Note: the PDK is modified. The flow below ran on IHP SG13G2 with a modified .lib file, in which the cells' delays, pin capacitances and power were randomly rescaled. The results are therefore not those of the original IHP SG13G2. The other PDK files (.lef, .gds, wire RC) are unchanged.

`config.mk`:
```
export PLATFORM = ihp-sg13g2
export DESIGN_NAME = booth_mult_seq
export DESIGN_NICKNAME = d
export VERILOG_FILES = /design/src/rtl/booth_pkg.sv /design/src/rtl/booth_step.sv /design/src/rtl/booth_mult_seq.sv
export SDC_FILE = /design/constraint.sdc
export NUM_CORES = 1
export LEC_CHECK = 0
export BUFFER_PORTS_ARGS = -buffer_cell sg13g2_buf_2
export CORE_MARGIN = 17
export CORE_UTILIZATION = 36
export CTS_BUF_LIST = sg13g2_buf_2
export CTS_CLUSTER_DIAMETER = 200
export CTS_CLUSTER_SIZE = 6
export DETAILED_ROUTE_END_ITERATION = 8
export GPL_TIMING_DRIVEN = 0
export LIB_FILES = /design/modified/sg13g2_stdcell_typ_1p20V_25C.lib
export PLACE_DENSITY_LB_ADDON = 0.05
export SYNTH_ARGS = -nofsm -noshare
export SYNTH_HDL_FRONTEND = slang
export SYNTH_HIERARCHICAL = 1
export SYNTH_SLANG_ARGS = --single-unit
```
`constraint.sdc`:
```
create_clock -name clk -period 2.8 [get_ports clk]
set_clock_uncertainty 0.15 [all_clocks]
set_input_delay 0.28 -clock clk [delete_from_list [all_inputs] [get_ports clk]]
set_output_delay 0.28 -clock clk [all_outputs]
set_load 0.005 [all_outputs]
```
`src/rtl/booth_pkg.sv`:
```
// rtl/booth_pkg.sv - shared state encoding and Booth pair decode for booth_mult_seq
package booth_pkg;

    typedef enum logic [1:0] {
        S_IDLE = 2'd0,
        S_CALC = 2'd1,
        S_DONE = 2'd2
    } booth_state_t;

    // {Q[0], qm1} pairs that trigger an add or subtract of M
    localparam logic [1:0] BOOTH_SUB = 2'b10;
    localparam logic [1:0] BOOTH_ADD = 2'b01;

endpackage

```
`src/rtl/booth_step.sv`:
```
// rtl/booth_step.sv - one radix-2 Booth iteration: add/sub of M then arithmetic right shift
module booth_step
    import booth_pkg::*;
#(
    parameter int W = 16
) (
    input  logic [W+1:0] acc,
    input  logic [W:0]   q,
    input  logic         qm1,
    input  logic [W:0]   m,
    output logic [W+1:0] acc_next,
    output logic [W:0]   q_next,
    output logic         qm1_next
);

    logic [W+1:0] m_ext;
    logic [W+1:0] sum;

    assign m_ext = {m[W], m};

    always_comb begin
        sum = acc;
        case ({q[0], qm1})
            BOOTH_SUB: sum = acc - m_ext;
            BOOTH_ADD: sum = acc + m_ext;
            default:   sum = acc;
        endcase
    end

    assign acc_next = {sum[W+1], sum[W+1:1]};
    assign q_next   = {sum[0], q[W:1]};
    assign qm1_next = q[0];

endmodule

```
`src/rtl/booth_mult_seq.sv`:
```
// rtl/booth_mult_seq.sv - sequential radix-2 Booth multiplier, signed/unsigned; BOOTH_BUSY_ERR_EN adds busy_err
module booth_mult_seq
    import booth_pkg::*;
#(
    parameter int W = 16
) (
    input  logic             clk,
    input  logic             rst,
    input  logic             start,
    input  logic             sgn,
    input  logic [W-1:0]     a,
    input  logic [W-1:0]     b,
    output logic             ready,
    output logic             out_valid,
    input  logic             out_ready,
    output logic [2*W-1:0]   product
`ifdef BOOTH_BUSY_ERR_EN
    ,
    output logic             busy_err
`endif
);

    localparam int CW = $clog2(W + 2);
    localparam logic [CW-1:0] ITERS = CW'(W + 1);

    booth_state_t  state;
    logic [W+1:0]  acc;
    logic [W:0]    q;
    logic [W:0]    m;
    logic          qm1;
    logic [CW-1:0] count;

    logic [W+1:0]  acc_n;
    logic [W:0]    q_n;
    logic          qm1_n;

    booth_step #(.W(W)) u_step (
        .acc      (acc),
        .q        (q),
        .qm1      (qm1),
        .m        (m),
        .acc_next (acc_n),
        .q_next   (q_n),
        .qm1_next (qm1_n)
    );

    always_ff @(posedge clk) begin
        if (rst) begin
            state     <= S_IDLE;
            acc       <= '0;
            q         <= '0;
            m         <= '0;
            qm1       <= 1'b0;
            count     <= '0;
            ready     <= 1'b1;
            out_valid <= 1'b0;
            product   <= '0;
        end else begin
            case (state)
                S_IDLE: begin
                    if (start) begin
                        // one extra bit lets unsigned operands ride the signed datapath
                        acc   <= '0;
                        m     <= {sgn & a[W-1], a};
                        q     <= {sgn & b[W-1], b};
                        qm1   <= 1'b0;
                        count <= ITERS;
                        ready <= 1'b0;
                        state <= S_CALC;
                    end
                end
                S_CALC: begin
                    acc   <= acc_n;
                    q     <= q_n;
                    qm1   <= qm1_n;
                    count <= count - CW'(1);
                    if (count == CW'(1)) begin
                        product   <= {acc_n[W-2:0], q_n};
                        out_valid <= 1'b1;
                        state     <= S_DONE;
                    end
                end
                S_DONE: begin
                    if (out_ready) begin
                        out_valid <= 1'b0;
                        ready     <= 1'b1;
                        state     <= S_IDLE;
                    end
                end
                default: begin
                    out_valid <= 1'b0;
                    ready     <= 1'b1;
                    state     <= S_IDLE;
                end
            endcase
        end
    end

`ifdef BOOTH_BUSY_ERR_EN
    always_ff @(posedge clk) begin
        if (rst) begin
            busy_err <= 1'b0;
        end else begin
            busy_err <= start && !ready;
        end
    end
`endif

endmodule

```
`ihp-sg13g2_excerpts/config.mk`:
```
# Excerpt of ihp-sg13g2/config.mk
# The design's config.mk overrides what is set with ?=.
export DONT_USE_CELLS += \
sg13g2_lgcp_1 \
sg13g2_sighold \
sg13g2_slgcp_1 \
sg13g2_dfrbp_2
export CORE_MARGIN ?= 17.5
export PLACE_DENSITY ?= 0.65
export MIN_ROUTING_LAYER    ?= Metal2
export MAX_ROUTING_LAYER    ?= Metal5
```
`ihp-sg13g2_excerpts/tech.lef`:
```
# Excerpt of ihp-sg13g2/lef/sg13g2_tech.lef
LAYER Metal2
  TYPE ROUTING ;
  DIRECTION VERTICAL ;
  PITCH 0.48 ;
  WIDTH 0.20 ;
END Metal2
LAYER Metal3
  TYPE ROUTING ;
  DIRECTION HORIZONTAL ;
  PITCH 0.42 ;
  WIDTH 0.20 ;
END Metal3
LAYER Metal4
  TYPE ROUTING ;
  DIRECTION VERTICAL ;
  PITCH 0.48 ;
  WIDTH 0.20 ;
END Metal4
LAYER Metal5
  TYPE ROUTING ;
  DIRECTION HORIZONTAL ;
  PITCH 0.42 ;
  WIDTH 0.20 ;
END Metal5
# Excerpt of ihp-sg13g2/lef/sg13g2_stdcell.lef
SITE CoreSite
  CLASS CORE ;
  SIZE 0.48 BY 3.78 ;
END CoreSite
```
`ihp-sg13g2_excerpts/setRC.tcl`:
```
# Excerpt of ihp-sg13g2/setRC.tcl
# Resistance in kohm and capacitance in pF, per um of wire. Final timing uses extracted values instead.
set_layer_rc -layer Metal2 -resistance 2.53519E-03 -capacitance 1.69121E-04
set_layer_rc -layer Metal3 -resistance 1.54329E-03 -capacitance 1.82832E-04
set_layer_rc -layer Metal4 -resistance 6.31424E-04 -capacitance 1.66454E-04
set_layer_rc -layer Metal5 -resistance 6.84051E-04 -capacitance 8.57431E-05
set_wire_rc -signal -resistance 2.07259E-03 -capacitance 1.73072E-04
set_wire_rc -clock -resistance 2.48603E-03 -capacitance 1.44812E-04
```
`ihp-sg13g2_excerpts/modified/cells.lib`:
```
/* modified .lib: these are not the original PDK's values */
/* An excerpt, not the whole library; the values are the modified ones that the flow read. It holds,
   for a selection of cell families, the type with the most instances after synthesis of the first
   run. It also covers part of the worst setup path after synthesis of the first run. Delay tables
   are given for some arcs of that path, cut to the rows and columns near its slews and loads. Where
   several tables fit an arc's edges, the slowest sets its delay; tables that set no delay on this
   path are left out. The other tables are samples, cut to their first index points. Other cells,
   attributes and tables are omitted. */
/* /design/modified/sg13g2_stdcell_typ_1p20V_25C.lib (modified) */
library (sg13g2_stdcell_typ_1p20V_25C) {
  delay_model : table_lookup;
  capacitive_load_unit (1,pf);
  leakage_power_unit : "1pW";
  time_unit : "1ns";
  voltage_unit : "1V";
  input_threshold_pct_fall : 50;
  input_threshold_pct_rise : 50;
  nom_voltage : 1.2;
  output_threshold_pct_fall : 50;
  output_threshold_pct_rise : 50;
  slew_lower_threshold_pct_fall : 20;
  slew_lower_threshold_pct_rise : 20;
  slew_upper_threshold_pct_fall : 80;
  slew_upper_threshold_pct_rise : 80;
  power_lut_template (POWER_7x7ds1) {
    variable_1 : input_transition_time;
    variable_2 : total_output_net_capacitance;
  }
  lu_table_template (TIMING_DELAY_7x7ds1) {
    variable_1 : input_net_transition;
    variable_2 : total_output_net_capacitance;
  }
  power_lut_template (passive_POWER_7x1ds1) {
    variable_1 : input_transition_time;
  }
  cell (sg13g2_a21oi_1) {
    area : 9.072;
    cell_leakage_power : 89.2921;
    pin (Y) {
      direction : "output";
      function : "!((A1*A2)+B1)";
    }
    pin (A1) {
      direction : "input";
      capacitance : 0.0029235;
      rise_capacitance : 0.00289634;
      fall_capacitance : 0.00295066;
    }
    pin (A2) {
      direction : "input";
      capacitance : 0.00295801;
      rise_capacitance : 0.00300295;
      fall_capacitance : 0.00291307;
    }
    pin (B1) {
      direction : "input";
      capacitance : 0.00279194;
      rise_capacitance : 0.00286034;
      fall_capacitance : 0.00272356;
    }
  }
  cell (sg13g2_a221oi_1) {
    area : 14.5152;
    pin (Y) {
      direction : "output";
      function : "!((A1*A2)+(B1*B2)+C1)";
      timing () {
        related_pin : "B1";
        timing_sense : negative_unate;
        timing_type : combinational;
        when : "(A1 * !A2 * B2 * !C1)";
        cell_rise (TIMING_DELAY_7x7ds1) {
          index_1 ("0.0186, 0.0966");
          index_2 ("0.001, 0.0234");
          values ( \
            "0.0897095, 0.278458", \
            "0.114779, 0.306393" \
          );
        }
      }
    }
    pin (A1) {
      direction : "input";
      capacitance : 0.00287755;
      rise_capacitance : 0.00285301;
      fall_capacitance : 0.00290209;
    }
    pin (A2) {
      direction : "input";
      capacitance : 0.0029124;
      rise_capacitance : 0.00295924;
      fall_capacitance : 0.00286556;
    }
    pin (B1) {
      direction : "input";
      capacitance : 0.00283679;
      rise_capacitance : 0.00282872;
      fall_capacitance : 0.00284486;
    }
    pin (B2) {
      direction : "input";
      capacitance : 0.00292997;
      rise_capacitance : 0.00299269;
      fall_capacitance : 0.00286726;
    }
    pin (C1) {
      direction : "input";
      capacitance : 0.00277022;
      rise_capacitance : 0.00284537;
      fall_capacitance : 0.00269508;
    }
  }
  cell (sg13g2_and3_1) {
    area : 12.7008;
    cell_leakage_power : 127.596;
    pin (X) {
      direction : "output";
      function : "(A*B*C)";
      timing () {
        related_pin : "A";
        timing_sense : positive_unate;
        timing_type : combinational;
        cell_rise (TIMING_DELAY_7x7ds1) {
          index_1 ("0.0186, 0.0966");
          index_2 ("0.001, 0.0234, 0.039");
          values ( \
            "0.0907994, 0.167163, 0.211566", \
            "0.122917, 0.199796, 0.24449" \
          );
        }
      }
    }
    pin (A) {
      direction : "input";
      capacitance : 0.00337251;
      rise_capacitance : 0.00336304;
      fall_capacitance : 0.00338196;
    }
    pin (B) {
      direction : "input";
      capacitance : 0.00334417;
      rise_capacitance : 0.00340018;
      fall_capacitance : 0.00328815;
    }
    pin (C) {
      direction : "input";
      capacitance : 0.0033549;
      rise_capacitance : 0.00342689;
      fall_capacitance : 0.00328291;
    }
  }
  cell (sg13g2_buf_1) {
    area : 7.2576;
    cell_leakage_power : 82.7377;
    pin (X) {
      direction : "output";
      function : "A";
    }
    pin (A) {
      direction : "input";
      capacitance : 0.00242183;
      rise_capacitance : 0.00245322;
      fall_capacitance : 0.00239043;
    }
  }
  cell (sg13g2_buf_4) {
    area : 14.5152;
    pin (X) {
      direction : "output";
      function : "A";
      timing () {
        related_pin : "A";
        timing_sense : positive_unate;
        timing_type : combinational;
        cell_fall (TIMING_DELAY_7x7ds1) {
          index_1 ("0.0186, 0.0966");
          index_2 ("0.001, 0.0936");
          values ( \
            "0.0649424, 0.131712", \
            "0.103839, 0.171657" \
          );
        }
      }
    }
    pin (A) {
      direction : "input";
      capacitance : 0.0039613;
      rise_capacitance : 0.00412934;
      fall_capacitance : 0.00379327;
    }
  }
  cell (sg13g2_dfrbpq_1) {
    area : 48.9888;
    cell_leakage_power : 387.992;
    pin (Q) {
      direction : "output";
      function : "IQ";
      timing () {
        related_pin : "CLK";
        timing_sense : non_unate;
        timing_type : rising_edge;
        cell_fall (TIMING_DELAY_7x7ds1) {
          index_1 ("0.0186, 0.0966");
          index_2 ("0.0234, 0.039");
          values ( \
            "0.215392, 0.251043", \
            "0.254259, 0.290051" \
          );
        }
      }
    }
    pin (CLK) {
      direction : "input";
      capacitance : 0.00337901;
      rise_capacitance : 0.00362261;
      fall_capacitance : 0.00309481;
      internal_power () {
        rise_power (passive_POWER_7x1ds1) {
          index_1 ("0.0186, 0.0966");
          values ( \
            "0.0135876, 0.0131124" \
          );
        }
      }
    }
    pin (D) {
      direction : "input";
      capacitance : 0.00173194;
      rise_capacitance : 0.00171963;
      fall_capacitance : 0.00174426;
    }
    pin (RESET_B) {
      direction : "input";
      capacitance : 0.00620573;
      rise_capacitance : 0.00621784;
      fall_capacitance : 0.00619562;
    }
    ff (IQ,IQN) {
      clear : "RESET_B'";
      clocked_on : "CLK";
      next_state : "D";
    }
  }
  cell (sg13g2_inv_1) {
    area : 5.4432;
    cell_leakage_power : 27.0914;
    pin (Y) {
      direction : "output";
      function : "!(A)";
      timing () {
        related_pin : "A";
        timing_sense : negative_unate;
        timing_type : combinational;
        cell_fall (TIMING_DELAY_7x7ds1) {
          index_1 ("0.0186, 0.0966");
          index_2 ("0.001, 0.0234");
          values ( \
            "0.0212757, 0.0771986", \
            "0.0424621, 0.1261" \
          );
        }
      }
    }
    pin (A) {
      direction : "input";
      capacitance : 0.00418648;
      rise_capacitance : 0.00426203;
      fall_capacitance : 0.00411094;
    }
  }
  cell (sg13g2_mux2_1) {
    area : 18.144;
    cell_leakage_power : 162.584;
    pin (X) {
      direction : "output";
      function : "(!S*A0)+(S*A1)";
      timing () {
        related_pin : "S";
        timing_sense : negative_unate;
        timing_type : combinational;
        when : "(A0 * !A1)";
        cell_fall (TIMING_DELAY_7x7ds1) {
          index_1 ("0.0186, 0.0966");
          index_2 ("0.001, 0.0234");
          values ( \
            "0.177417, 0.261996", \
            "0.22015, 0.304636" \
          );
        }
      }
      internal_power () {
        related_pin : "S";
        rise_power (POWER_7x7ds1) {
          index_1 ("0.0186, 0.0966, 0.174");
          index_2 ("0.001, 0.0234");
          values ( \
            "0.00698911, 0.00728217", \
            "0.00691878, 0.00719698", \
            "0.00689476, 0.00711844" \
          );
        }
      }
    }
    pin (A0) {
      direction : "input";
      capacitance : 0.00336447;
      rise_capacitance : 0.00341584;
      fall_capacitance : 0.00331308;
    }
    pin (A1) {
      direction : "input";
      capacitance : 0.00349038;
      rise_capacitance : 0.00354155;
      fall_capacitance : 0.00343921;
    }
    pin (S) {
      direction : "input";
      capacitance : 0.00611088;
      rise_capacitance : 0.00616687;
      fall_capacitance : 0.00605488;
    }
  }
  cell (sg13g2_nand2_1) {
    area : 7.2576;
    cell_leakage_power : 58.4968;
    pin (Y) {
      direction : "output";
      function : "!(A*B)";
      timing () {
        related_pin : "A";
        timing_sense : negative_unate;
        timing_type : combinational;
        cell_fall (TIMING_DELAY_7x7ds1) {
          index_1 ("0.0186, 0.0966, 0.174");
          index_2 ("0.001, 0.0234, 0.039");
          values ( \
            "0.0328627, 0.135315, 0.204792", \
            "0.057695, 0.180503, 0.250893", \
            "0.0716922, 0.219306, 0.294507" \
          );
        }
      }
    }
    pin (A) {
      direction : "input";
      capacitance : 0.00288593;
      rise_capacitance : 0.00292764;
      fall_capacitance : 0.00284422;
    }
    pin (B) {
      direction : "input";
      capacitance : 0.00297812;
      rise_capacitance : 0.00309603;
      fall_capacitance : 0.0028602;
    }
  }
  cell (sg13g2_nor2b_1) {
    area : 9.072;
    cell_leakage_power : 102.904;
    pin (Y) {
      direction : "output";
      function : "!(A+!B_N)";
      internal_power () {
        related_pin : "B_N";
        rise_power (POWER_7x7ds1) {
          index_1 ("0.0186, 0.0966");
          index_2 ("0.001, 0.0234, 0.039");
          values ( \
            "0.00471511, 0.00489586, 0.00488295", \
            "0.00460744, 0.0048388, 0.00494004" \
          );
        }
      }
    }
    pin (A) {
      direction : "input";
      capacitance : 0.00353741;
      rise_capacitance : 0.00362683;
      fall_capacitance : 0.00344799;
    }
    pin (B_N) {
      direction : "input";
      capacitance : 0.00274178;
      rise_capacitance : 0.00277832;
      fall_capacitance : 0.00270525;
    }
  }
  cell (sg13g2_nor3_1) {
    area : 9.072;
    pin (Y) {
      direction : "output";
      function : "!(A+B+C)";
      timing () {
        related_pin : "B";
        timing_sense : negative_unate;
        timing_type : combinational;
        cell_rise (TIMING_DELAY_7x7ds1) {
          index_1 ("0.0186, 0.0966");
          index_2 ("0.001, 0.0234");
          values ( \
            "0.047077, 0.178309", \
            "0.0636787, 0.19727" \
          );
        }
      }
    }
    pin (A) {
      direction : "input";
      capacitance : 0.00364329;
      rise_capacitance : 0.00359386;
      fall_capacitance : 0.0036927;
    }
    pin (B) {
      direction : "input";
      capacitance : 0.00365693;
      rise_capacitance : 0.00364531;
      fall_capacitance : 0.00366857;
    }
    pin (C) {
      direction : "input";
      capacitance : 0.0035075;
      rise_capacitance : 0.00360118;
      fall_capacitance : 0.00341382;
    }
  }
  cell (sg13g2_o21ai_1) {
    area : 9.072;
    cell_leakage_power : 83.5824;
    pin (Y) {
      direction : "output";
      function : "!((A1+A2)*B1)";
      timing () {
        related_pin : "A2";
        timing_sense : negative_unate;
        timing_type : combinational;
        cell_rise (TIMING_DELAY_7x7ds1) {
          index_1 ("0.0186, 0.0966");
          index_2 ("0.001, 0.0234");
          values ( \
            "0.0543899, 0.201219", \
            "0.0817446, 0.234353" \
          );
        }
      }
    }
    pin (A1) {
      direction : "input";
      capacitance : 0.00380985;
      rise_capacitance : 0.00391452;
      fall_capacitance : 0.00370518;
    }
    pin (A2) {
      direction : "input";
      capacitance : 0.00377488;
      rise_capacitance : 0.00398612;
      fall_capacitance : 0.00356364;
    }
    pin (B1) {
      direction : "input";
      capacitance : 0.00362688;
      rise_capacitance : 0.00372857;
      fall_capacitance : 0.00352519;
    }
  }
  cell (sg13g2_or2_1) {
    area : 9.072;
    cell_leakage_power : 81.5754;
    pin (X) {
      direction : "output";
      function : "(A+B)";
    }
    pin (A) {
      direction : "input";
      capacitance : 0.00278969;
      rise_capacitance : 0.00277901;
      fall_capacitance : 0.00280035;
    }
    pin (B) {
      direction : "input";
      capacitance : 0.00259575;
      rise_capacitance : 0.00265432;
      fall_capacitance : 0.00253716;
    }
  }
  cell (sg13g2_or4_1) {
    area : 14.5152;
    pin (X) {
      direction : "output";
      function : "(A+B+C+D)";
      timing () {
        related_pin : "B";
        timing_sense : positive_unate;
        timing_type : combinational;
        cell_fall (TIMING_DELAY_7x7ds1) {
          index_1 ("0.0186, 0.0966, 0.174, 0.3294");
          index_2 ("0.001, 0.0234, 0.039");
          values ( \
            "0.143247, 0.211924, 0.244501", \
            "0.164202, 0.233003, 0.265724", \
            "0.179849, 0.249132, 0.282038", \
            "0.204126, 0.275735, 0.309153" \
          );
        }
      }
    }
    pin (A) {
      direction : "input";
      capacitance : 0.00292427;
      rise_capacitance : 0.00293915;
      fall_capacitance : 0.00290939;
    }
    pin (B) {
      direction : "input";
      capacitance : 0.00282178;
      rise_capacitance : 0.00286144;
      fall_capacitance : 0.00278213;
    }
    pin (C) {
      direction : "input";
      capacitance : 0.00278476;
      rise_capacitance : 0.00284237;
      fall_capacitance : 0.00272716;
    }
    pin (D) {
      direction : "input";
      capacitance : 0.00269199;
      rise_capacitance : 0.00280982;
      fall_capacitance : 0.00257415;
    }
  }
  cell (sg13g2_tiehi) {
    area : 7.2576;
    cell_leakage_power : 29.033;
    pin (L_HI) {
      direction : "output";
      function : "1";
    }
  }
  cell (sg13g2_xnor2_1) {
    area : 14.5152;
    cell_leakage_power : 146.075;
    pin (Y) {
      direction : "output";
      function : "!(A^B)";
      timing () {
        related_pin : "B";
        timing_sense : non_unate;
        timing_type : combinational;
        cell_rise (TIMING_DELAY_7x7ds1) {
          index_1 ("0.0966, 0.174");
          index_2 ("0.001, 0.0234");
          values ( \
            "0.0671408, 0.192438", \
            "0.0829365, 0.222942" \
          );
        }
      }
    }
    pin (A) {
      direction : "input";
      capacitance : 0.00742076;
      rise_capacitance : 0.00746457;
      fall_capacitance : 0.00737695;
    }
    pin (B) {
      direction : "input";
      capacitance : 0.00671657;
      rise_capacitance : 0.00674469;
      fall_capacitance : 0.00668845;
    }
  }
}
```
# results with the modified .lib
The excerpt's cells in the synthesized netlist of the first run --
Instances and area:
- dfrbpq_1 | count 94, total area 4604.9 um^2
- nor2b_1 | count 77, total area 698.5 um^2
- o21ai_1 | count 70, total area 635.0 um^2
- nand2_1 | count 68, total area 493.5 um^2
- a21oi_1 | count 62, total area 562.5 um^2
- buf_1 | count 44, total area 319.3 um^2
- xnor2_1 | count 40, total area 580.6 um^2
- mux2_1 | count 37, total area 671.3 um^2
- inv_1 | count 33, total area 179.6 um^2
- a221oi_1 | count 31, total area 450.0 um^2
- and3_1 | count 19, total area 241.3 um^2
- nor3_1 | count 17, total area 154.2 um^2
- or2_1 | count 13, total area 117.9 um^2
- buf_4 | count 7, total area 101.6 um^2
- or4_1 | count 6, total area 87.1 um^2
- tiehi | count 1, total area 7.3 um^2
- other types (21) | count 175, total area 1948.5 um^2
- total | count 794, total area 11853.3 um^2

Worst setup path after synthesis of the first run, arc by arc --
No wires, ideal clock.
Start of the path: kind register -> register, clock arrival at the launching flip-flop 0.0000 ns
Arcs:
- dfrbpq_1 | arc CLK -> Q, edge in and out rise -> fall, slew at the input 0.0000 ns, output load 0.0286 pF, cell delay 0.2180 ns
- or4_1 | arc B -> X, edge in and out fall -> fall, slew at the input 0.0970 ns, output load 0.0109 pF, cell delay 0.1946 ns
- buf_4 | arc A -> X, edge in and out fall -> fall, slew at the input 0.0531 ns, output load 0.0424 pF, cell delay 0.1122 ns
- nor3_1 | arc B -> Y, edge in and out fall -> rise, slew at the input 0.0492 ns, output load 0.0165 pF, cell delay 0.1449 ns
- nand3b_1 | arc B -> Y, edge in and out rise -> fall, slew at the input 0.1604 ns, output load 0.0054 pF, cell delay 0.1371 ns
- or2_1 | arc B -> X, edge in and out fall -> fall, slew at the input 0.0946 ns, output load 0.0064 pF, cell delay 0.1051 ns
- o21ai_1 | arc A2 -> Y, edge in and out fall -> rise, slew at the input 0.0309 ns, output load 0.0134 pF, cell delay 0.1405 ns
- xnor2_1 | arc B -> Y, edge in and out rise -> rise, slew at the input 0.1558 ns, output load 0.0122 pF, cell delay 0.1473 ns
- nand2b_1 | arc A_N -> Y, edge in and out rise -> rise, slew at the input 0.1298 ns, output load 0.0074 pF, cell delay 0.1236 ns
- inv_1 | arc A -> Y, edge in and out rise -> fall, slew at the input 0.0563 ns, output load 0.0064 pF, cell delay 0.0481 ns
- or2_1 | arc A -> X, edge in and out fall -> fall, slew at the input 0.0352 ns, output load 0.0028 pF, cell delay 0.0824 ns
- a221oi_1 | arc B1 -> Y, edge in and out fall -> rise, slew at the input 0.0236 ns, output load 0.0022 pF, cell delay 0.1019 ns
- nand3b_1 | arc A_N -> Y, edge in and out rise -> rise, slew at the input 0.0949 ns, output load 0.0041 pF, cell delay 0.1054 ns
- buf_4 | arc A -> X, edge in and out rise -> rise, slew at the input 0.0427 ns, output load 0.0218 pF, cell delay 0.1048 ns
- mux2_1 | arc S -> X, edge in and out rise -> fall, slew at the input 0.0413 ns, output load 0.0033 pF, cell delay 0.1986 ns
- mux2_1 | arc A0 -> X, edge in and out fall -> fall, slew at the input 0.0488 ns, output load 0.0036 pF, cell delay 0.1510 ns
- o21ai_1 | arc A2 -> Y, edge in and out fall -> rise, slew at the input 0.0479 ns, output load 0.0054 pF, cell delay 0.0938 ns
- buf_1 | arc A -> X, edge in and out rise -> rise, slew at the input 0.0869 ns, output load 0.0029 pF, cell delay 0.0879 ns
- nand2_1 | arc A -> Y, edge in and out rise -> fall, slew at the input 0.0262 ns, output load 0.0030 pF, cell delay 0.0444 ns
- a21oi_1 | arc A1 -> Y, edge in and out fall -> rise, slew at the input 0.0390 ns, output load 0.0017 pF, cell delay 0.0544 ns
At the end point: arrival time 2.3960 ns, required time 2.5203 ns, setup slack 0.1243 ns

# results with the modified .lib
==> metrics.csv, run 1 <==
metric;value;unit
outcome;finished with violations;
violations;fanout limit, setup timing;
worstHoldPathType;input port to flop;
syn_avg_cell_area;14.9;sq um
p_clk_frac;0.122;
drive_gt1_frac;0.150;
fmax;0.329;GHz
ir_drop;0.00276;V
gp_congestion;0.494;
synthToLayoutAreaGrowth;25.2;%
dieArea;46400;sq um
path_max_fanout;3;
yosysTopAreaCell;dfrbpq_1;
design.portCount;71;
grt_max_degree;17;
drv_cap;0;
cp.required;2.91;ns
hold_violations;0;
synthCells;794;
cts-root-buf;buf_2;
cts.path.max_buffers;2;
final_max_slew_viol_count;0;
fillers;2030;
final_cells;1114;
grt_overflow;0;
netlist_area;11900;sq um
leakagePower;617;nW
rsz0062_at_grt;yes;
fin_nets;1151;
synth.distinct_cells;37;
layout_min_cycle_time;3.04;ns
dp_hpwl;22300;microns
yosysMostFrequentCell;dfrbpq_1;
vias;6293;
cp.arrival;3.15;ns
crit_path_start;m[0]$_SDFFE_PP0P_;
gr-usage-all-layers;0.0832;
clock_latency;0.38;ns
drv_fanout;1;
dp_slack;-0.579;ns
reg2regPathDepth;23;
cts.sinks;94;
antenna_cells;0;
synth_top_cells_by_count;dfrbpq_1, nor2b_1, o21ai_1, nand2_1, a21oi_1;
p_int;2.79;mW
drt-initial-drc-count;330;
r2r-end;acc[17]$_SDFFE_PP0P_;
setup.worst_path.class;flop to flop;
power_density;244;nW/um^2
ctsHtreeMaxLevel;4;
worst_pin_slew;0.300;ns
postLayoutSetupSlackWorst;-0.238;ns
start_kind;flop;
timing.rr.start;m[0]$_SDFFE_PP0P_;
ys_warn_count;4;
drc;0;
grt_pass1_vias;6745;
p_switching;0.824;mW
endpoint;acc[17]$_SDFFE_PP0P_;
power;3.62;mW
cts_tree;done;
antenna_found_initial;0;
cp-end-kind;flop;
wire_per_inst;25.6;microns
swShare;0.228;
r2r_slack;-0.24;ns
fin_crit_sh;1.09;
port_buffers;70;
seq_area;4620;sq um
yosys.area.top_type_share;0.388;
dp.cells;1014;
numCtsBuffers;17;
die_h;215;microns
first_pass_iters;4;
path_clk_slew;0.10;ns
row_count;47;
viasPerCell;5.65;
start_util;0.369;
setup_viol;9;
ys_ff_latch;94;
fp.dieW;215;microns
synthTopCellsByArea;dfrbpq_1, nor2b_1, mux2_1;
seq_power_share;0.652;
ys.flop_type;dfrbpq_1;
seq_area_frac_synth;0.388;
ant_nets;0;
slew_headroom;0.880;
routed_wirelength;28500;microns
taps;0;
grt_first_pass_wirelength;44000;microns
comb_power_share;0.226;
multi_input_comb_area;6210;sq um
core;32100;sq um
-- registers in the layout, indices dropped and copies added, names as in the netlist --
signal     cells
qm1            1
q             17
state          2
product       32
acc           18
m             17
out_valid      1
ready          1
count          5
-- layout make-up --
cell class / instances / area share
flip-flops and latches: 94 / 0.311
clock buffers: 17 / 0.0104
clock inverters: 2 / 0.000733
multi-input cells: 586 / 0.419
plain buffers: 80 / 0.0599
repair buffers: 208 / 0.141
tie cells: 94 / 0.0460
inverters: 33 / 0.0121
-- power by group through the flow --
stage | logic, mW | clock network [mW] | registers (mW)
4_1_cts | 0.801 | 0.474 | 2.36
5_1_grt | 0.898 | 0.522 | 2.36
3_3_place_gp | 0.705 | 0 | 2.42
2_1_floorplan | 0.558 | 0 | 2.40
6_report | 0.816 | 0.441 | 2.36
3_5_place_dp | 0.730 | 0 | 2.42
-- placed cells by master (no fill, tap or decap), types with 36 or more instances in the layout --
master	synthesis	routed
buf_1	44	128
nand2_1	68	66
dfrbpq_1	94	86
nor2b_1	77	76
tiehi	1	94
mux2_1	37	37
nor2_1	36	36
o21ai_1	70	70
xnor2_1	40	40
buf_2	20	114
a21oi_1	62	61
-- repair_timing --
item                                   4_1_cts  5_1_grt
gates resized for setup                     37        6
pin swaps                                   20        9
endpoints found under the hold margin       36        0
setup buffers                               43        8
hold buffers                                35        0
setup endpoints to repair                    8       11
gates cloned                                 0        0
-- stage by stage --
stage                     instance area [sq um]  hold slack, ns  TNS (ns)  utilization
after global routing                      14800          0.0257     -3.41        0.462
after floorplan                           12500           0.136         0            -
after CTS                                 14800          0.0547    -0.833        0.459
after detailed placement                  13600           0.154     -1.99        0.422
final                                     14800          0.0990     -1.27        0.462
after global placement                    13200           0.153    -0.894        0.409
-- cells by family (layout without fill, tap and decap cells) --
family	count (synthesis)	count (layout)	share of synthesized area
simple gates	327	327	0.255
buf+inv	113	340	0.0894
flops	94	94	0.388
xor+xnor	50	50	0.0612
mux	37	37	0.0566
other cells	1	94	0.000612
compound gates	172	172	0.148
-- worst min path at each step --
stage / from / end / slack, ns / depth (start not counted)
after floorplan: acc[6]$_SDFFE_PP0P_ / acc[6]$_SDFFE_PP0P_ / 0.14 / 2
after global routing: rst / count[3]$_SDFFE_PP0P_ / 0.03 / 4
final: rst / count[3]$_SDFFE_PP0P_ / 0.1 / 4
after CTS: rst / count[3]$_SDFFE_PP0P_ / 0.05 / 4
after global placement: acc[6]$_SDFFE_PP0P_ / acc[6]$_SDFFE_PP0P_ / 0.15 / 2
after detailed placement: acc[6]$_SDFFE_PP0P_ / acc[6]$_SDFFE_PP0P_ / 0.15 / 2
-- per-layer routing --
metal / vias to the layer above / routed length (microns) / GRT usage
Metal1: 3328 / - / -
Metal2: 2845 / 13600 / 0.187
Metal3: 118 / 13800 / 0.149
Metal5: - / 18 / 0
Metal4: 2 / 1040 / 0.000190
-- worst max-delay path: stages, from the launching register on --
cell,delay (ns)
dfrbpq_2,0.23
buf_8,0.09
buf_16,0.07
buf_1,0.08
nor2_1,0.06
a21oi_1,0.09
xnor2_1,0.11
a221oi_1,0.18
a221oi_1,0.12
buf_2,0.12
or3_1,0.14
a221oi_1,0.19
buf_1,0.13
nand4_1,0.12
a21oi_2,0.09
a221oi_1,0.04
nand3b_1,0.14
buf_4,0.11
mux2_1,0.16
mux2_1,0.16
o21ai_1,0.12
buf_1,0.10
nand2_1,0.05
a21oi_1,0.06
Power figures use the tool's default switching activity.
==> run 2, diff against run 1 <==
TNS_END_PERCENT = 30   (was not set)
# results with the modified .lib
==> run 2 against run 1 <==
Net effect: the flow still finishes with violations (fanout limit, setup timing); routed wire length rose by 0.12%; hold slack got worse by 0.0051 ns; sequential share of layout area barely moved; non-clock buffer count rose by 1; sequential cell count did not move; critical path depth did not move; largest power group unchanged.
==> metrics.csv, run 2 (synthesis results as in run 1) <==
metric;value;unit;change
drive_gt1_frac;0.152;;+0.00256
cp.arrival;3.17;ns;+0.02 ns
grt_overflow;0;;unchanged
fmax;0.328;GHz;-0.46%
fp.dieW;215;microns;unchanged
ant_nets;0;;unchanged
cts.sinks;94;;unchanged
viasPerCell;5.66;;+0.21%
r2r-end;acc[17]$_SDFFE_PP0P_;;
timing.rr.start;m[0]$_SDFFE_PP0P_;;
core;32100;sq um;unchanged
cp-end-kind;flop;;
place_area;13600;sq um;unchanged
taps;0;;unchanged
cts_tree;done;;
synthToLayoutAreaGrowth;25.4;%;
drv_fanout;1;;unchanged
path_common_cell;a221oi_1;;
setup.worst_path.class;flop to flop;;
fillers;2030;;unchanged
dp.cells;1014;;unchanged
power;3.62;mW;about the same
dp_slack;-0.579;ns;unchanged
drt-initial-drc-count;366;;+11%
final_max_slew_viol_count;0;;unchanged
row_count;47;;unchanged
grt_first_pass_wirelength;44000;microns;about the same
postLayoutSetupSlackWorst;-0.252;ns;-0.0140 ns
antenna_found_initial;0;;unchanged
drv_cap;0;;unchanged
violations;fanout limit, setup timing;;
setup_viol;10;;+1
worstHoldPathType;input port to flop;;
power_density;243;nW/um^2;about the same
cp.required;2.92;ns;about the same
path_clk_slew;0.10;ns;about the same
gr-usage-all-layers;0.0832;;about the same
final_common_cell;buf_1;;
path_max_fanout;3;;unchanged
dieArea;46400;sq um;unchanged
port_buffers;70;;unchanged
grt_pass1_vias;6750;;+0.074%
clock_latency;0.39;ns;about the same
fin_area;14900;sq um;+0.12%
design.portCount;71;;unchanged
reg2regPathDepth;23;;unchanged
cp_num_cells;23;;unchanged
grt_max_degree;17;;unchanged
drc;0;;unchanged
numCtsBuffers;17;;unchanged
r2r_slack;-0.25;ns;about the same
start_util;0.369;;unchanged
reg_top3;product x32, acc x18;;
wire_per_inst;25.6;microns;about the same
rsz0062_at_grt;yes;;
leakagePower;617;nW;about the same
endpoint;acc[17]$_SDFFE_PP0P_;;
ir_drop;0.00273;V;-1.2%
cpMaxStageDelayCell;dfrbpq_2;;
die_h;215;microns;unchanged
hold_violations;0;;unchanged
final_cells;1115;;+0.090%
fin_nets;1152;;+0.087%
outcome;finished with violations;;
cp_num_buf_inv;7;;unchanged
largest_register;product;;
largest_reg_flops;32;;unchanged
crit_path_max_incr_delay;0.23;ns;about the same
ctsHtreeMaxLevel;4;;unchanged
vias;6312;;+0.30%
final_cell_mix;buf_1, buf_2, tiehi;;
cts.path.max_buffers;2;;unchanged
crit_chain;buf_8 > buf_16 > buf_1 > nor2_1 > a21oi_1 > xnor2_1 > a221oi_1 > a221oi_1 > buf_2 > or3_1 > a221oi_1 > buf_1 > nand4_1 > a21oi_2 > a221oi_1 > nand3b_1 > buf_4 > mux2_1 > mux2_1 > o21ai_1 > buf_1 > nand2_1 > a21oi_1;;
cts-root-buf;buf_2;;
fin_crit_sh;1.09;;+0.00499
antenna_cells;0;;unchanged
start_kind;flop;;
worst_pin_slew;0.300;ns;+0.0000296 ns
crit_path_start;m[0]$_SDFFE_PP0P_;;
layout_min_cycle_time;3.05;ns;+0.0140 ns
cp_top_family;compound AO/OA/AOI/OAI gates;;
slew_headroom;0.880;;about the same
dp_hpwl;22300;microns;unchanged
routed_wirelength;28500;microns;+0.12%
gp_congestion;0.494;;unchanged
first_pass_iters;5;;+1
run 2: per-stage QoR:
stage	util	TNS (ns)	hold WS [ns]
after global routing	0.462	-3.85	0.0257
after CTS	0.460	-0.939	0.0547
after detailed placement	0.422	-1.99	0.154
after floorplan	-	0	0.136
final	0.462	-1.56	0.0939
after global placement	0.409	-0.894	0.153
run 2: worst min-delay path, cell delays in order:
cell,delay [ns]
buf_2,0.07
nand2b_1,0.08
a21oi_1,0.03
mux2_1,0.13
run 2: report_power, final:
| part | internal (mW) | total [mW] | switching (mW) |
|---|---|---|---|
| logic | 0.375 | 0.818 | 0.442 |
| registers | 2.32 | 2.36 | 0.0439 |
| clock network | 0.102 | 0.441 | 0.339 |
| total | 2.79 | 3.62 | 0.825 |
run 2: area by class of cell:
type,count,area [sq um],area share
plain buffers,80,889,0.0598
clock buffers,17,154,0.0104
clock inverters,2,10.9,0.000733
inverters,33,180,0.0121
multi-input cells,586,6220,0.419
flip-flops and latches,94,4620,0.311
tie cells,94,682,0.0459
repair buffers,209,2100,0.141
run 2: worst min path at each step:
stage | slack [ns] | endpoint | start | cells past startpoint
after floorplan | 0.14 | acc[6]$_SDFFE_PP0P_ | acc[6]$_SDFFE_PP0P_ | 2
after global placement | 0.15 | acc[6]$_SDFFE_PP0P_ | acc[6]$_SDFFE_PP0P_ | 2
after detailed placement | 0.15 | acc[6]$_SDFFE_PP0P_ | acc[6]$_SDFFE_PP0P_ | 2
after CTS | 0.05 | count[3]$_SDFFE_PP0P_ | rst | 4
after global routing | 0.03 | count[3]$_SDFFE_PP0P_ | rst | 4
final | 0.09 | count[3]$_SDFFE_PP0P_ | rst | 4
run 2: timing repair:
| item | 4_1_cts | 5_1_grt |
|---|---|---|
| pin swaps | 20 | 7 |
| resized for setup | 37 | 8 |
| hold buffers | 35 | 0 |
| setup buffers | 42 | 7 |
| hold endpoints to repair | 36 | 0 |
| endpoints found under the setup margin | 8 | 11 |
| cloned | 0 | 0 |
run 2: routing by layer:
layer | GRT usage | routed length [microns] | vias up
Metal1 | - | - | 3332
Metal2 | 0.187 | 13500 | 2859
Metal3 | 0.149 | 13900 | 119
Metal4 | 0.000190 | 1100 | 2
Metal5 | 0 | 18 | -
==> run 3, diff against run 2 <==
SYNTH_HIERARCHICAL = not set   (was 1)
# results with the modified .lib
==> run 3 against run 2 <==
Net effect: the run ends with fanout limit unresolved; core utilization down 0.70 points; largest power group unchanged; sequential cell count down 1; die area shrank 3.0%; worst setup slack better by 0.41 ns; register-to-register slack gained 0.41 ns; largest cell class unchanged; combinational power fell by 13%; critical path depth is 8 lower; critical path type unchanged.
==> metrics.csv, run 3 <==
metric;value;unit;change
outcome;finished with violations;;
violations;fanout limit;;
seq_power_share;0.664;;+0.012
synthTopCellsByArea;dfrbpq_1, a21oi_1, nand2_1;;
synth_xor_area_frac;0.0521;;-0.00915
wl_metal2;14900;microns;+10%
ys_ff_latch;93;;-1.1%
taps;0;;unchanged
power_density;247;nW/um^2;+1.5%
grt_first_pass_wirelength;44900;microns;+2.1%
routed_wirelength;29100;microns;+1.9%
yosysTopAreaCell;dfrbpq_1;;
drc;0;;unchanged
synth_top_cells_by_count;nand2_1, a21oi_1, dfrbpq_1, nor2_1, o21ai_1;;
row_count;46;;-2.1%
synth_compound_area_frac;0.189;;+0.0406
die_h;212;microns;-1.5%
drt-initial-drc-count;272;;-26%
largest_register;product;;
muxShareOfSynthArea;0.0127;;-0.0439
crit_path_max_incr_delay;0.24;ns;about the same
synth.distinct_cells;34;;-8.1%
grt_max_degree;17;;unchanged
p_int;2.65;mW;-5.0%
ir_drop;0.00518;V;+90%
design.portCount;71;;unchanged
fillers;1964;;-3.3%
viasPerCell;5.79;;+2.2%
core;30900;sq um;-3.9%
final_cell_mix;nand2_1, buf_1, a21oi_1;;
fin_nets;1159;;+0.61%
seq_area_frac_synth;0.399;;+0.0102
gp_congestion;0.503;;+1.8%
port_buffers;69;;-1.4%
cp_num_buf_inv;4;;-3
wire_per_inst;25.9;microns;+1.2%
dp_slack;-0.113;ns;+0.466 ns
postLayoutSetupSlackWorst;0.154;ns;+0.407 ns
final_max_slew_viol_count;0;;unchanged
path_clk_slew;0.10;ns;about the same
synthToLayoutAreaGrowth;23.0;%;
worst_pin_slew;0.380;ns;+0.0796 ns
netlist_area;11400;sq um;-3.6%
antenna_found_initial;0;;unchanged
cp_top_family;simple AND/OR/NAND/NOR gates;;
fin_crit_sh;0.945;;-0.145
ant_nets;0;;unchanged
path_max_fanout;8;;+5
setup.worst_path.class;flop to flop;;
cp-end-kind;flop;;
leakagePower;592;nW;-4.0%
cts.path.max_buffers;2;;unchanged
wl_metal3;13500;microns;-3.1%
dp_hpwl;23100;microns;+3.4%
final_common_cell;nand2_1;;
hold_violations;0;;unchanged
yosysMostFrequentCell;nand2_1;;
yosys.area_share.simple;0.283;;+0.0272
rsz0062_at_grt;yes;;
syn_avg_cell_area;13.7;sq um;-8.5%
drv_cap;0;;unchanged
vias;6497;;+2.9%
setup_viol;0;;-10
dp.cells;1051;;+3.6%
power;3.48;mW;-4.0%
slew_headroom;0.848;;-0.0317
cts-root-buf;buf_2;;
synthCells;837;;+5.4%
swShare;0.236;;+0.00824
dieArea;45000;sq um;-3.0%
cts.sinks;93;;-1.1%
crit_chain;buf_4 > buf_1 > nor4_2 > and3_1 > nand3b_1 > buf_4 > a21oi_1 > or2_1 > buf_1 > or3_1 > mux2_1 > and4_1 > nand4_1 > xor2_1 > o21ai_1;;
grt_pass1_vias;6740;;-0.15%
synth_comb_area_leader;simple AND/OR/NAND/NOR gates;;
ctsHtreeMaxLevel;4;;unchanged
fp.dieW;212;microns;-1.5%
fmax;0.378;GHz;+15%
first_pass_iters;4;;-1
start_util;0.370;;+0.00133
ys_warn_count;1;;-3
numCtsBuffers;17;;unchanged
final_cells;1123;;+0.72%
gr-usage-all-layers;0.0878;;+0.00458
start_kind;flop;;
cpMaxStageDelayCell;dfrbpq_1;;
wl_metal4;717;microns;-35%
p_clk_frac;0.130;;+0.008
worstHoldPathType;input port to flop;;
antenna_cells;0;;unchanged
drv_fanout;1;;unchanged
cp.arrival;2.76;ns;-0.41 ns
ys.flop_type;dfrbpq_1;;
comb_power_share;0.205;;-0.021
cp.required;2.92;ns;about the same
grt_overflow;0;;unchanged
p_switching;0.821;mW;-0.49%
largest_reg_flops;32;;unchanged
clock_latency;0.41;ns;+0.02 ns
yosys.area.top_type_share;0.399;;+0.0102
drive_gt1_frac;0.113;;-0.0394
layout_min_cycle_time;2.65;ns;-0.407 ns
cts_tree;done;;
## run 3: cell families (layout without fill, tap and decap cells)
family,Yosys count,after routing
flops,93,93
simple gates,379,379
xor+xnor,41,41
other cells,1,93
compound gates,221,221
mux,8,8
buf+inv,94,288
## run 3: worst paths after layout
check | slack (ns) | endpoint | depth (start not counted) | from
max | 0.15 | acc[12]$_SDFFE_PP0P_ | 15 | m[3]$_SDFFE_PP0P_
min | 0.06 | count[4]$_SDFFE_PP0P_ | 5 | start
min reg2reg | 0.17 | product[17]$_SDFFE_PP0P_ | 2 | product[17]$_SDFFE_PP0P_
max reg2reg | 0.15 | acc[12]$_SDFFE_PP0P_ | 15 | m[3]$_SDFFE_PP0P_
## run 3: repair_timing
| action | 4_1_cts | 5_1_grt |
|---|---|---|
| gates resized for setup | 4 | 14 |
| endpoints found under the hold margin | 37 | 2 |
| hold buffers | 35 | 1 |
| setup buffers | 3 | 13 |
| setup endpoints to repair | 12 | 18 |
| pin swaps | 2 | 8 |
## run 3: through the flow
step / TNS [ns] / hold slack (ns) / utilization / instance area [sq um]
6_report: 0 / 0.0590 / 0.455 / 14100
5_1_grt: -0.0959 / 0.0365 / 0.455 / 14100
4_1_cts: 0 / 0.00865 / 0.450 / 13900
3_5_place_dp: -0.598 / 0.136 / 0.424 / 13100
3_3_place_gp: 0 / 0.134 / 0.412 / 12700
2_1_floorplan: 0 / 0.121 / - / 12100
## run 3: layout make-up
class,instances,area (sq um),area share
repair buffers,174,1760,0.125
inverters,23,127,0.00903
flip-flops and latches,93,4560,0.324
clock buffers,17,154,0.0110
plain buffers,71,619,0.0440
multi-input cells,649,6150,0.437
clock inverters,3,16.3,0.00116
tie cells,93,675,0.0480
## run 3: routing by layer
metal / global-route usage / share of wire / vias to the layer above
Metal1: - / - / 3409
Metal2: 0.210 / 0.51 / 2980
Metal3: 0.147 / 0.46 / 108
Metal4: 0.000589 / 0.025 / 0
Metal5: 0 / 0 / -
## run 3: worst min-delay path, delay by kind of cell
family / cells / cell delay [ns]
AO/OA/AOI/OAI: 2 / 0.12
buffers and inverters: 1 / 0.07
AND/OR/NAND/NOR: 2 / 0.10
## run 3: power groups by stage
stage	combinational (mW)	clock, mW	sequential (mW)
after global placement	0.633	0	2.37
after detailed placement	0.659	0	2.37
after floorplan	0.478	0	2.36
after global routing	0.791	0.528	2.31
after CTS	0.691	0.477	2.31
final	0.714	0.453	2.31
